### src/rtl/aes_ctrl_pkg.sv
// +--------------------------------------------------------------------------+
// | aes_ctrl_pkg: shared constants, phase encoding and helpers for the AES   |
// | round controller.                                   Revision: 1.0        |
// +--------------------------------------------------------------------------+
`default_nettype none

package aes_ctrl_pkg;

  localparam logic [7:0] AES_RCON_INIT = 8'h01;
  localparam logic [7:0] AES_RCON_POLY = 8'h1B;

  localparam int DEF_BYTES_PER_ROUND = 16;
  localparam int DEF_KS_CYCLES       = 4;
  localparam int DEF_MC_PERIOD       = 4;
  localparam int DEF_NUM_ROUNDS      = 10;

  typedef enum logic [2:0] {
    PH_IDLE      = 3'd0,
    PH_BYTE      = 3'd1,
    PH_KEYSCHED  = 3'd2,
    PH_SHIFTROWS = 3'd3,
    PH_INVALID   = 3'd4
  } phase_e;

  function automatic int aes_round_len(input int bytes_per_round, input int ks_cycles);
    return bytes_per_round + ks_cycles + 1;
  endfunction

  function automatic logic [7:0] xtime(input logic [7:0] b);
    return {b[6:0], 1'b0} ^ (b[7] ? AES_RCON_POLY : 8'h00);
  endfunction

endpackage

`default_nettype wire

### src/rtl/aes_ctrl_rounds_rcon.sv
// +--------------------------------------------------------------------------+
// | aes_rcon_gen: 8-bit AES round-constant register (load-init/advance/hold).|
// |                                                     Revision: 1.0        |
// +--------------------------------------------------------------------------+
`default_nettype none

module aes_rcon_gen
  import aes_ctrl_pkg::*;
(
  input  logic       ClkxCI,
  input  logic       RstxBI,
  input  logic       LoadInitxSI,
  input  logic       AdvancexSI,
  output logic [7:0] RconxDO
);

  logic [7:0] rcon_q, rcon_d;

  always_comb begin
    rcon_d = rcon_q;
    if (LoadInitxSI) begin
      rcon_d = AES_RCON_INIT;
    end else if (AdvancexSI) begin
      rcon_d = xtime(rcon_q);
    end
  end

  always_ff @(posedge ClkxCI or negedge RstxBI) begin
    if (!RstxBI) begin
      rcon_q <= AES_RCON_INIT;
    end else begin
      rcon_q <= rcon_d;
    end
  end

  assign RconxDO = rcon_q;

endmodule

`default_nettype wire

### src/rtl/aes_ctrl_rounds.sv
// +--------------------------------------------------------------------------+
// | aes_ctrl_rounds: round/phase controller for the byte-serial TI AES core. |
// | Optional AES_CTRL_ABORT_EN adds AbortxSI.           Revision: 1.0        |
// +--------------------------------------------------------------------------+
`default_nettype none

module aes_ctrl_rounds
  import aes_ctrl_pkg::*;
#(
  parameter int BYTES_PER_ROUND = DEF_BYTES_PER_ROUND,
  parameter int KS_CYCLES       = DEF_KS_CYCLES,
  parameter int MC_PERIOD       = DEF_MC_PERIOD,
  parameter int NUM_ROUNDS      = DEF_NUM_ROUNDS
) (
  input  logic                               ClkxCI,
  input  logic                               RstxBI,
  input  logic                               StartxSI,
  input  logic                               StallxSI,
`ifdef AES_CTRL_ABORT_EN
  input  logic                               AbortxSI,
`endif
  output logic                               BusyxSO,
  output logic                               DonexSO,
  output logic                               CycleEnxSO,
  output logic [$clog2(BYTES_PER_ROUND)-1:0] ByteIdxxDO,
  output logic [$clog2(NUM_ROUNDS+1)-1:0]    RoundxDO,
  output logic [7:0]                         RconxDO,
  output logic                               StateIDLExS,
  output logic                               FirstCyclexS,
  output logic                               ByteFirstxS,
  output logic                               ByteMidxS,
  output logic                               ByteLastxS,
  output logic                               KeySchedxS,
  output logic                               ShiftRowsxS,
  output logic                               doMixColumnsxS,
  output logic                               LastRoundxS
);

  localparam int RLEN = aes_round_len(BYTES_PER_ROUND, KS_CYCLES);
  localparam int CW   = $clog2(RLEN + 1);
  localparam int RW   = $clog2(NUM_ROUNDS + 1);
  localparam int BW   = $clog2(BYTES_PER_ROUND);

  localparam logic [CW-1:0] C_ONE        = CW'(1);
  localparam logic [CW-1:0] C_LEN        = CW'(RLEN);
  localparam logic [CW-1:0] C_BYTE_END   = CW'(BYTES_PER_ROUND);
  localparam logic [CW-1:0] C_KS_END     = CW'(BYTES_PER_ROUND + KS_CYCLES);
  localparam logic [CW-1:0] C_MC         = CW'(MC_PERIOD);
  localparam logic [CW-1:0] C_LAST_START = CW'(BYTES_PER_ROUND - MC_PERIOD + 1);
  localparam logic [RW-1:0] R_ONE        = RW'(1);
  localparam logic [RW-1:0] R_LAST       = RW'(NUM_ROUNDS);

  logic [CW-1:0] cnt_q, cnt_d, cnt_m1;
  logic [RW-1:0] round_q, round_d;
  logic          done_q, done_d;
  logic          rcon_init, rcon_adv;
  logic          AbortxS;
  phase_e        phase;

`ifdef AES_CTRL_ABORT_EN
  assign AbortxS = AbortxSI;
`else
  assign AbortxS = 1'b0;
`endif

  always_comb begin
    phase = PH_INVALID;
    if (cnt_q == '0) begin
      phase = PH_IDLE;
    end else if (cnt_q <= C_BYTE_END) begin
      phase = PH_BYTE;
    end else if (cnt_q <= C_KS_END) begin
      phase = PH_KEYSCHED;
    end else if (cnt_q == C_LEN) begin
      phase = PH_SHIFTROWS;
    end
  end

  // Abort outranks stall and the final-round wrap; out-of-range counts recover to IDLE.
  always_comb begin
    cnt_d     = cnt_q;
    round_d   = round_q;
    done_d    = 1'b0;
    rcon_init = 1'b0;
    rcon_adv  = 1'b0;
    if (phase == PH_IDLE) begin
      if (StartxSI && !AbortxS) begin
        cnt_d     = C_ONE;
        round_d   = R_ONE;
        rcon_init = 1'b1;
      end
    end else if (phase == PH_INVALID || AbortxS) begin
      cnt_d     = '0;
      round_d   = '0;
      rcon_init = 1'b1;
    end else if (!StallxSI) begin
      if (cnt_q != C_LEN) begin
        cnt_d = cnt_q + C_ONE;
      end else if (round_q == R_LAST) begin
        cnt_d     = '0;
        round_d   = '0;
        rcon_init = 1'b1;
        done_d    = 1'b1;
      end else begin
        cnt_d    = C_ONE;
        round_d  = round_q + R_ONE;
        rcon_adv = 1'b1;
      end
    end
  end

  always_ff @(posedge ClkxCI or negedge RstxBI) begin
    if (!RstxBI) begin
      cnt_q   <= '0;
      round_q <= '0;
      done_q  <= 1'b0;
    end else begin
      cnt_q   <= cnt_d;
      round_q <= round_d;
      done_q  <= done_d;
    end
  end

  aes_rcon_gen u_rcon (
    .ClkxCI      (ClkxCI),
    .RstxBI      (RstxBI),
    .LoadInitxSI (rcon_init),
    .AdvancexSI  (rcon_adv),
    .RconxDO     (RconxDO)
  );

  assign cnt_m1         = cnt_q - C_ONE;
  assign StateIDLExS    = (phase == PH_IDLE);
  assign BusyxSO        = ~StateIDLExS;
  assign DonexSO        = done_q;
  assign CycleEnxSO     = BusyxSO & ~StallxSI;
  assign RoundxDO       = round_q;
  assign LastRoundxS    = (round_q == R_LAST);
  assign FirstCyclexS   = (cnt_q == C_ONE);
  assign ByteIdxxDO     = (phase == PH_BYTE) ? BW'(cnt_m1) : '0;
  assign ByteFirstxS    = (phase == PH_BYTE) && (cnt_q <= C_MC);
  assign ByteLastxS     = (phase == PH_BYTE) && (cnt_q >= C_LAST_START);
  assign ByteMidxS      = (phase == PH_BYTE) && !ByteFirstxS && !ByteLastxS;
  assign KeySchedxS     = (phase == PH_KEYSCHED);
  assign ShiftRowsxS    = (phase == PH_SHIFTROWS);
  assign doMixColumnsxS = (phase == PH_BYTE) && ((cnt_m1 % C_MC) == '0) && !LastRoundxS;

endmodule

`default_nettype wire

### config.mk
export PLATFORM = ihp-sg13g2
export DESIGN_NAME = aes_ctrl_rounds
export DESIGN_NICKNAME = d
export VERILOG_FILES = /design/src/rtl/aes_ctrl_pkg.sv /design/src/rtl/aes_ctrl_rounds_rcon.sv /design/src/rtl/aes_ctrl_rounds.sv
export SDC_FILE = /design/constraint.sdc
export NUM_CORES = 1
export LEC_CHECK = 0
export BUFFER_PORTS_ARGS = -buffer_cell sg13g2_buf_2
export CAP_MARGIN = 10
export CORE_UTILIZATION = 42
export CTS_CLUSTER_DIAMETER = 40
export DETAILED_ROUTE_END_ITERATION = 12
export GPL_ROUTABILITY_DRIVEN = 0
export HOLD_SLACK_MARGIN = 0.03
export PLACE_DENSITY = 0.7
export RECOVER_POWER = 100
export SYNTH_ARGS = -nofsm -noshare
export SYNTH_HDL_FRONTEND = slang
export SYNTH_HIERARCHICAL = 1
export SYNTH_SLANG_ARGS = --single-unit
### constraint.sdc
create_clock -name ClkxCI -period 2.11 [get_ports ClkxCI]
set_input_delay 0.3165 -clock ClkxCI [delete_from_list [all_inputs] [get_ports ClkxCI]]
set_output_delay 0.3165 -clock ClkxCI [all_outputs]
set_load 0.01 [all_outputs]
==> results of run 1 <==
-- where the power goes --
| group | internal, mW | switching (mW) | total, mW |
|---|---|---|---|
| registers | 0.616 | 0.0747 | 0.690 |
| clock network | 0.0898 | 0.0780 | 0.168 |
| logic | 0.270 | 0.395 | 0.665 |
| total | 0.976 | 0.547 | 1.52 |
-- through the flow --
step | instance area (sq um) | util, % | setup slack (ns)
floorplan | 2163 | - | 0.9371
global placement | 2391 | 49.47 | 0.7961
detailed placement | 2391 | 49.47 | 0.7011
CTS | 2475 | 51.20 | 0.6436
global route | 2415 | 49.96 | 0.2634
finish | 2415 | 49.96 | 0.4483
-- layout make-up --
type	instances	area [sq um]	share of cell area [%]
clock buffer	5	72.58	3.005
timing repair buffer	43	319.3	13.22
inverter	12	65.32	2.705
clock inverter	2	10.89	0.4508
multi-input combinational	114	1065	44.10
sequential	18	881.8	36.51
-- critical path, cell delays in order (launching register included) --
cell and delay [ns]:
dfrbpq_1 0.23, buf_1 0.14, nor3_1 0.36, nand2_1 0.23
o21ai_1 0.08, buf_1 0.11
-- registers in the layout (all words and copies together) (netlist names) --
name and cells:
RoundxDO 4, u_rcon/RconxDO 8, DonexSO 1, cnt_q 5
-- path summary, 6_finish.rpt --
kind	startpoint	endpoint	slack [ns]	cells past startpoint
min	u_rcon/RconxDO[1]$_DFFE_PN0P_	u_rcon/RconxDO[2]$_DFFE_PN0P_	0.32	2
max reg2reg	cnt_q[0]$_DFFE_PN0P_	u_rcon/RconxDO[5]$_DFFE_PN0P_	0.64	7
max in group asynchronous	RstxBI	u_rcon/RconxDO[5]$_DFFE_PN0P_	1.41	2
min reg2reg	u_rcon/RconxDO[1]$_DFFE_PN0P_	u_rcon/RconxDO[2]$_DFFE_PN0P_	0.32	2
min in group asynchronous	RstxBI	u_rcon/RconxDO[7]$_DFFE_PN0P_	0.41	1
max	cnt_q[2]$_DFFE_PN0P_	ByteIdxxDO[3]	0.45	5
-- cells in the final DEF, fill, tap and decap left out, types with 3 or more instances in the layout --
| master | n |
|---|---|
| a21oi_1 | 14 |
| a22oi_1 | 4 |
| and2_1 | 5 |
| buf_1 | 39 |
| buf_2 | 4 |
| buf_4 | 5 |
| dfrbpq_1 | 18 |
| inv_1 | 14 |
| nand2_1 | 15 |
| nand2b_1 | 5 |
| nand3_1 | 3 |
| nand3b_1 | 3 |
| nand4_1 | 3 |
| nor2_1 | 19 |
| nor2b_1 | 7 |
| nor3_1 | 5 |
| o21ai_1 | 17 |
| xnor2_1 | 4 |
-- cell families (layout without fill, tap and decap cells) --
family / count (synthesis) / after routing / share of synthesized area, %
and+or+nand+nor: 69 / 69 / 27.94
xor gates and xnor gates: 6 / 6 / 4.027
buffers and inverters: 19 / 62 / 9.481
DFF: 18 / 18 / 40.77
muxes: 1 / 1 / 0.9229
AOI/OAI and AO/OA: 38 / 38 / 16.86
-- routing by layer --
metal   part of all wire [%]  GRT usage [%]  vias to the layer above
Metal1                     -              -                      608
Metal2                    50          13.08                      529
Metal3                    48          8.963                       23
Metal4                   1.7              0                        0
Metal5                     0              0                        -
==> flow_metrics.py, run 1 <==
metrics = {
    "clock_network": {
        "clockRootBuffer": "buf_4",
        "cts_resized": 0,
        "hold_buffers": 0,
        "cts_made_buffers": 5,
        "htree_levels": 2,
        "clock_sinks": 18,
        "clock_latency_ns": 0.19,
        "clockBufferDepth": 2,
        "post-cts-setup-buffer-count": 0,
        "cts.clk_slew.worst_paths_ns": 0.04,
        "cts_tree": "built",
    },
    "sta": {
        "max_freq_mhz": 601.8,
        "tightest_slew_ns": 0.4307,
        "holdWs_ns": 0.3160,
        "fin_crit_ns": 1.662,
        "fin_skew_ns": 0.003826,
        "finalHoldViolCount": 0,
        "slew-limit-headroom_pct": 82.82,
        "grt_setup_unrepaired": "false",
        "drv_fanout": 0,
        "tns_ns": 0,
        "drv_slew": 0,
        "finalSetupViolCount": 0,
        "finalCritPeriodShare_pct": 78.76,
    },
    "synth": {
        "yosys_warnings": 4,
        "synthFlopType": "dfrbpq_1",
        "syn_avg_cell_area_sq_um": 14.32,
        "syn-num-nets": 155,
        "yosysMostFrequentCell": "nor2_1",
        "syn_area_sq_mm": 0.002163,
        "synth_top_area_share_pct": 40.77,
        "yosys-top-cells-count": "nor2_1, dfrbpq_1, o21ai_1, nand2_1, a21oi_1",
        "yosys_register_bits": 18,
        "yosys-top-cells-area": "dfrbpq_1, o21ai_1, nor2_1",
        "yosysTopAreaCell": "dfrbpq_1",
        "synth.distinct_cells": 28,
        "syn_inst": 151,
        "ys_seq_area_share_pct": 40.77,
    },
    "power_and_ir_drop": {
        "peakVddDrop_uv": 4363,
        "powerDensity_mw_per_mm2": 630.8,
        "finalPower_mw": 1.523,
        "power.leakage_nw": 154.7,
    },
    "global_route": {
        "grt_overflow": 0,
        "grt_pass1_vias": 1138,
        "grt_pass1_wl_microns": 6703,
        "grt_max_degree": 9,
        "track_usage_pct": 5.397,
        "antenna_found_initial": 0,
    },
    "route": {
        "drtAntennaViolNets": 0,
        "drtIter0Drc": 110,
        "vias_per_cell": 5.979,
        "drt-wirelength-per-cell_microns": 21.55,
        "wirelength_microns": 4181,
        "metal2Wirelength_microns": 2102,
        "drcViolationCount": 0,
        "drt-pass1-iter-count": 4,
        "metal4_length_microns": 72,
        "via_count": 1160,
        "dr_wl_metal3_microns": 2005,
    },
    "worst_setup_path": {
        "arrival_ns": 1.35,
        "worst-setup-path-type": "reg -> out",
        "required_ns": 1.79,
        "critPathCaptureType": "output pin",
        "start_kind": "register",
        "worstPathMaxFanout": 7,
    },
    "die": {
        "rows": 18,
        "coreArea_sq_mm": 0.004834,
        "start_util_pct": 44.74,
        "die_height_microns": 106.8,
        "ios": 32,
        "die_w_microns": 106.8,
        "dieArea_sq_mm": 0.01140,
        "taps": 0,
    },
    "place": {
        "dpl.cell_count": 187,
        "detailed_place_hpwl_microns": 3339,
        "io_buffers": 31,
    },
    "layout": {
        "area_growth_pct": 11.66,
        "nFillCells": 325,
        "diodes": 0,
        "drive_gt1_share_pct": 5.670,
        "stdcell_count": 194,
        "finalNetCount": 198,
    },
    "hold_path": {
        "hold_path_class": "reg -> reg",
    },
    "job": {
        "drv_cap": 0,
    },
    "run_status": {
        "status": "complete, no violations",
    },
}
(Power assumes the default switching activity.)
==> run 2, diff against run 1 <==
--- a/config.mk
+++ b/config.mk
@@ -5,6 +5,7 @@
 export SDC_FILE = /design/constraint.sdc
 export NUM_CORES = 1
 export LEC_CHECK = 0
+export ABC_AREA = 1
 export BUFFER_PORTS_ARGS = -buffer_cell sg13g2_buf_2
 export CAP_MARGIN = 10
 export CORE_UTILIZATION = 42
@@ -12,7 +13,7 @@
 export DETAILED_ROUTE_END_ITERATION = 12
 export GPL_ROUTABILITY_DRIVEN = 0
 export HOLD_SLACK_MARGIN = 0.03
-export PLACE_DENSITY = 0.7
+export PLACE_DENSITY = 0.71
 export RECOVER_POWER = 100
 export SYNTH_ARGS = -nofsm -noshare
 export SYNTH_HDL_FRONTEND = slang
==> constraint.sdc (replaced) <==
create_clock -name ClkxCI -period 1.7 [get_ports ClkxCI]
set_input_delay 0.255 -clock ClkxCI [delete_from_list [all_inputs] [get_ports ClkxCI]]
set_output_delay 0.255 -clock ClkxCI [all_outputs]
set_load 0.01 [all_outputs]
==> run 2 against run 1 <==
  * Register-to-register slack lost 0.42 ns
  * Final cell count down 3.1%
  * Highest routed layer unchanged
  * Synthesized cell count decreased by 0.66%
  * Synthesized area decreased by 6.9%
  * Critical path type unchanged
  * Cell area down 6.7%
  * Total power up 14%
  * Largest power group unchanged
  * Critical path depth rose by 1
==> flow_metrics.py, run 2 <==
metrics = {
    "run_status": {
        "status": "complete, no violations",
    },
    "clock_network": {
        "cts_resized": 0,
        "clockRootBuffer": "buf_2",
        "clock_sinks": 18,
        "hold_buffers": 0,
        "cts_tree": "built",
        "clock_latency_ns": 0.19,
        "htree_levels": 2,
        "cts.clk_slew.worst_paths_ns": 0.06,
        "clockBufferDepth": 2,
        "post-cts-setup-buffer-count": 0,
        "cts_made_buffers": 5,
    },
    "route": {
        "vias_per_cell": 5.559,
        "wirelength_microns": 3956,
        "drtIter0Drc": 90,
        "drtAntennaViolNets": 0,
        "drt-wirelength-per-cell_microns": 21.04,
        "via_count": 1045,
        "drt-pass1-iter-count": 4,
        "drcViolationCount": 0,
    },
    "worst_setup_path": {
        "arrival_ns": 1.24,
        "start_kind": "register",
        "critPathCaptureType": "output pin",
        "worst-setup-path-type": "reg -> out",
        "required_ns": 1.44,
        "worstPathMaxFanout": 8,
        "reg2reg_slack_ns": 0.22,
    },
    "power_and_ir_drop": {
        "power.leakage_nw": 138.9,
        "peakVddDrop_uv": 5718,
        "finalPower_mw": 1.742,
        "powerDensity_mw_per_mm2": 772.9,
    },
    "synth": {
        "synth-simple-area-share_pct": 34.41,
        "yosys-top-cells-count": "nand2_1, inv_1, dfrbpq_1, nor2_1, o21ai_1",
        "yosys-top-cells-area": "dfrbpq_1, nand2_1, inv_1",
        "synth_xor_area_share_pct": 5.045,
        "synth_top_area_share_pct": 43.78,
        "synth_comb_area_leader": "simple AND/OR/NAND/NOR gates",
        "synthFlopType": "dfrbpq_1",
        "ys_seq_area_share_pct": 43.78,
        "yosysTopAreaCell": "dfrbpq_1",
        "synth.distinct_cells": 20,
        "syn-num-nets": 154,
        "yosys_warnings": 4,
        "synth-compound-area-share_pct": 9.009,
        "yosys_register_bits": 18,
        "syn_area_sq_mm": 0.002014,
        "syn_avg_cell_area_sq_um": 13.43,
        "yosysMostFrequentCell": "nand2_1",
        "synth_mux_area_share_pct": 0,
        "syn_inst": 150,
    },
    "sta": {
        "fin_crit_ns": 1.496,
        "drv_slew": 0,
        "tns_ns": 0,
        "tightest_slew_ns": 0.2908,
        "grt_setup_unrepaired": "false",
        "finalHoldViolCount": 0,
        "finalCritPeriodShare_pct": 88.00,
        "fin_skew_ns": 0.01235,
        "slew-limit-headroom_pct": 88.40,
        "drv_fanout": 0,
        "finalSetupViolCount": 0,
        "max_freq_mhz": 668.4,
        "holdWs_ns": 0.2402,
    },
    "layout": {
        "multi_input_area_sq_um": 950.7,
        "area_growth_pct": 11.89,
        "regArea_sq_um": 881.8,
        "diodes": 0,
        "drive_gt1_share_pct": 9.574,
        "nFillCells": 283,
        "finalNetCount": 192,
        "stdcell_count": 188,
        "most-common-layout-cells": "nand2_1, buf_1, inv_1",
        "largest_reg_flops": 8,
        "final_common_cell": "nand2_1",
    },
    "global_route": {
        "grt_pass1_wl_microns": 6559,
        "grt_pass1_vias": 1052,
        "grt_overflow": 0,
        "antenna_found_initial": 0,
        "grt_max_degree": 9,
        "track_usage_pct": 5.431,
    },
    "die": {
        "dieArea_sq_mm": 0.01087,
        "taps": 0,
        "rows": 17,
        "die_w_microns": 104.2,
        "coreArea_sq_mm": 0.004411,
        "die_height_microns": 104.2,
        "start_util_pct": 45.66,
        "ios": 32,
    },
    "place": {
        "detailed_place_hpwl_microns": 3208,
        "io_buffers": 31,
        "dpl.cell_count": 181,
    },
    "job": {
        "drv_cap": 0,
    },
    "hold_path": {
        "hold_path_class": "in -> reg",
    },
}
==> run 2: cell types whose count changed in the layout (fill, tap and decap cells not counted), sizes merged, moves of 3 or more <==
cell / before / now
nand2: 15 / 42
and2: 5 / 0
xor2: 2 / 5
nor3: 5 / 8
a22oi: 4 / 0
buf: 48 / 38
o21ai: 17 / 11
inv: 14 / 23
a21oi: 15 / 9
==> run 2: final timing paths <==
| check | end | cells after the start | start |
|---|---|---|---|
| max | ByteFirstxS | 6 | cnt_q[0]$_DFFE_PN0P_ |
| min | DonexSO$_DFF_PN0_ | 2 | StallxSI |
| max reg2reg | RoundxDO[2]$_DFFE_PN0P_ | 9 | cnt_q[4]$_DFFE_PN0P_ |
| min reg2reg | u_rcon/RconxDO[6]$_DFFE_PN0P_ | 2 | u_rcon/RconxDO[5]$_DFFE_PN0P_ |
| max in group asynchronous | u_rcon/RconxDO[1]$_DFFE_PN0P_ | 2 | RstxBI |
| min in group asynchronous | u_rcon/RconxDO[4]$_DFFE_PN0P_ | 1 | RstxBI |
==> run 2: power breakdown <==
part | internal, mW | switching (mW)
Clock | 0.0621 | 0.0964
Sequential | 0.722 | 0.0920
Combinational | 0.283 | 0.487
==> run 2: final cells by class <==
class	count	share of cell area (%)
clock inverter	2	0.4831
sequential	18	39.13
timing repair buffer	33	11.11
inverter	21	5.072
multi-input combinational	109	42.19
clock buffer	5	2.013
==> run 2: cells by family (layout without fill, tap and decap cells) <==
group | Yosys count | in the layout
xor gates and xnor gates | 7 | 7
and+or+nand+nor | 82 | 82
AOI/OAI and AO/OA | 20 | 20
DFF | 18 | 18
buffers and inverters | 23 | 61
==> run 2: stage by stage <==
stage	cell area, sq um	worst slack (ns)	util (%)
5_1_grt	2253	0.03610	51.09
2_1_floorplan	2014	0.5632	-
4_1_cts	2328	0.1899	52.78
3_3_place_gp	2272	0.4115	51.50
6_report	2253	0.2040	51.09
3_5_place_dp	2272	0.3886	51.50
==> run 2: layer usage <==
layer | vias to the layer above | GRT usage (%) | part of all wire [%] | wire [microns]
Metal3 | 28 | 8.482 | 45 | 1778
Metal5 | - | 0 | 0 | 0
Metal2 | 455 | 13.93 | 53 | 2087
Metal1 | 562 | - | - | -
Metal4 | 0 | 0 | 2.3 | 91
==> run 2: critical path, stage by stage, from the launching register on <==
cell,delay [ns]
dfrbpq_1,0.26
nor2_2,0.12
nand2_2,0.09
o21ai_1,0.15
nand2_1,0.19
nor3_1,0.13
buf_1,0.12
==> run 3, diff against run 2 <==
--- a/config.mk
+++ b/config.mk
@@ -5,7 +5,6 @@
 export SDC_FILE = /design/constraint.sdc
 export NUM_CORES = 1
 export LEC_CHECK = 0
-export ABC_AREA = 1
 export BUFFER_PORTS_ARGS = -buffer_cell sg13g2_buf_2
 export CAP_MARGIN = 10
 export CORE_UTILIZATION = 42
@@ -13,7 +12,7 @@
 export DETAILED_ROUTE_END_ITERATION = 12
 export GPL_ROUTABILITY_DRIVEN = 0
 export HOLD_SLACK_MARGIN = 0.03
-export PLACE_DENSITY = 0.71
+export PLACE_DENSITY = 0.7
 export RECOVER_POWER = 100
 export SYNTH_ARGS = -nofsm -noshare
 export SYNTH_HDL_FRONTEND = slang
==> run 3 against run 2 <==
  * Non-clock buffer count is 11 higher
  * Critical path depth stayed put
  * Clock power is 31% higher
  * Clock skew is 0.0071 ns lower
  * Via count is 12% higher
  * Register-to-register slack better by 0.14 ns
  * Worst hold slack better by 0.050 ns
  * Total power is 9.8% higher
  * Sequential cell count stayed put
  * Largest cell class unchanged
==> flow_metrics.py, run 3 (synthesis gave the netlist of run 1 again) <==
metrics = {
    "sta": {
        "max_freq_mhz": 699.1,
        "grt_setup_unrepaired": "false",
        "finalSetupViolCount": 0,
        "tns_ns": 0,
        "tightest_slew_ns": 0.2591,
        "fin_crit_ns": 1.430,
        "finalCritPeriodShare_pct": 84.14,
        "drv_slew": 0,
        "fin_ws_ns": 0.2696,
        "drv_fanout": 0,
        "finalHoldViolCount": 0,
        "slew-limit-headroom_pct": 89.67,
        "fin_skew_ns": 0.005298,
    },
    "power_and_ir_drop": {
        "finalPower_mw": 1.913,
        "peakVddDrop_uv": 12620,
        "powerDensity_mw_per_mm2": 788.0,
        "power.leakage_nw": 154.8,
        "p_sw_mw": 0.6985,
        "pwr-share-clk_pct": 10.9,
        "seq_power_share_pct": 45.0,
        "intPower_mw": 1.214,
        "p_sw_share_pct": 36.51,
        "p_comb_share_pct": 44.1,
    },
    "hold_path": {
        "hold-path-cell-count": 3,
        "hold_path_class": "in -> reg",
    },
    "die": {
        "start_util_pct": 44.74,
        "ios": 32,
        "dieArea_sq_mm": 0.01140,
        "rows": 18,
        "die_w_microns": 106.8,
        "die_height_microns": 106.8,
        "coreArea_sq_mm": 0.004834,
        "taps": 0,
    },
    "worst_setup_path": {
        "reg2reg_slack_ns": 0.36,
        "critPathCaptureType": "output pin",
        "worst-setup-path-type": "reg -> out",
        "required_ns": 1.44,
        "start_kind": "register",
        "r2r_cells": 6,
        "r2r-end": "u_rcon/RconxDO[6]$_DFFE_PN0P_",
        "startpoint": "cnt_q[4]$_DFFE_PN0P_",
        "arrival_ns": 1.18,
        "worstPathMaxFanout": 8,
        "r2r_start": "cnt_q[0]$_DFFE_PN0P_",
        "cp-endpoint": "ByteLastxS",
    },
    "global_route": {
        "grt_pass1_wl_microns": 7336,
        "grt_overflow": 0,
        "grt_max_degree": 9,
        "antenna_found_initial": 0,
        "track_usage_pct": 5.931,
        "grt_pass1_vias": 1141,
    },
    "route": {
        "metal2Wirelength_microns": 2350,
        "drt-wirelength-per-cell_microns": 22.79,
        "via_count": 1171,
        "wirelength_microns": 4444,
        "drtAntennaViolNets": 0,
        "vias_per_cell": 6.005,
        "drt-pass1-iter-count": 4,
        "metal4_length_microns": 134,
        "drtIter0Drc": 73,
        "dr_wl_metal3_microns": 1959,
        "drcViolationCount": 0,
    },
    "place": {
        "io_buffers": 31,
        "post_dp_cell_area_sq_mm": 0.002399,
        "place_worst_setup_slack_ns": 0.4386,
        "detailed_place_hpwl_microns": 3577,
    },
    "clock_network": {
        "cts_made_buffers": 5,
        "hold_buffers": 0,
        "htree_levels": 2,
        "clockRootBuffer": "buf_4",
        "clock_sinks": 18,
        "post-cts-setup-buffer-count": 0,
        "cts.clk_slew.worst_paths_ns": 0.04,
        "clockBufferDepth": 2,
        "cts_tree": "built",
        "cts_resized": 0,
        "clock_latency_ns": 0.19,
    },
    "layout": {
        "final_common_cell": "buf_1",
        "diodes": 0,
        "fin_area_sq_mm": 0.002428,
        "area_growth_pct": 12.25,
        "finalNetCount": 199,
        "largest_reg_flops": 8,
        "drive_gt1_share_pct": 5.641,
        "most-common-layout-cells": "buf_1, nor2_1, dfrbpq_1",
    },
    "job": {
        "drv_cap": 0,
    },
    "run_status": {
        "status": "complete, no violations",
    },
}
run 3: changes by cell type in the layout (fill, tap and decap cells not counted), moves of 6 or more:
cell / change
nand2_1: -24
buf_1: +14
inv_1: -9
buf_2: -8
o21ai_1: +6
run 3: area by class of cell:
cell class / instances / area (sq um)
clock buffers: 5 / 72.58
inverters: 12 / 65.32
repair buffers: 44 / 324.8
clock inverters: 2 / 10.89
fillers: 319 / 2406
flip-flops and latches: 18 / 881.8
multi-input cells: 114 / 1072
run 3: critical path, cell delays in order, from the launching register on:
cell	delay (ns)
dfrbpq_1	0.19
buf_1	0.14
buf_1	0.17
inv_1	0.12
nand2_1	0.13
o21ai_1	0.12
buf_1	0.12
run 3: per-layer routing:
layer | part of all wire (%) | track usage, %
Metal4 | 3.0 | 0
Metal3 | 44 | 8.798
Metal5 | 0 | 0
Metal2 | 53 | 15.76
run 3: worst min path at each step:
stage / start / to / slack, ns
2_1_floorplan: u_rcon/RconxDO[1]$_DFFE_PN0P_ / u_rcon/RconxDO[2]$_DFFE_PN0P_ / 0.30
3_3_place_gp: u_rcon/RconxDO[1]$_DFFE_PN0P_ / u_rcon/RconxDO[2]$_DFFE_PN0P_ / 0.30
3_5_place_dp: u_rcon/RconxDO[1]$_DFFE_PN0P_ / u_rcon/RconxDO[2]$_DFFE_PN0P_ / 0.31
4_1_cts: StartxSI / cnt_q[4]$_DFFE_PN0P_ / 0.28
5_1_grt: StartxSI / cnt_q[4]$_DFFE_PN0P_ / 0.28
6_report: StartxSI / cnt_q[4]$_DFFE_PN0P_ / 0.29
run 3: power by group through the flow:
stage	combinational, mW	clock [mW]	sequential [mW]
2_1_floorplan	0.666	0	0.856
3_3_place_gp	0.873	0	0.861
3_5_place_dp	0.893	0	0.870
4_1_cts	0.899	0.216	0.864
5_1_grt	0.962	0.233	0.882
6_report	0.844	0.208	0.861
run 3: stage by stage:
step	utilization, %	instances	hold slack (ns)
5_1_grt	50.23	195	0.2800
4_1_cts	51.35	195	0.2796
3_3_place_gp	49.62	188	0.2965
3_5_place_dp	49.62	188	0.3059
2_1_floorplan	-	151	0.3046
6_report	50.23	195	0.2902
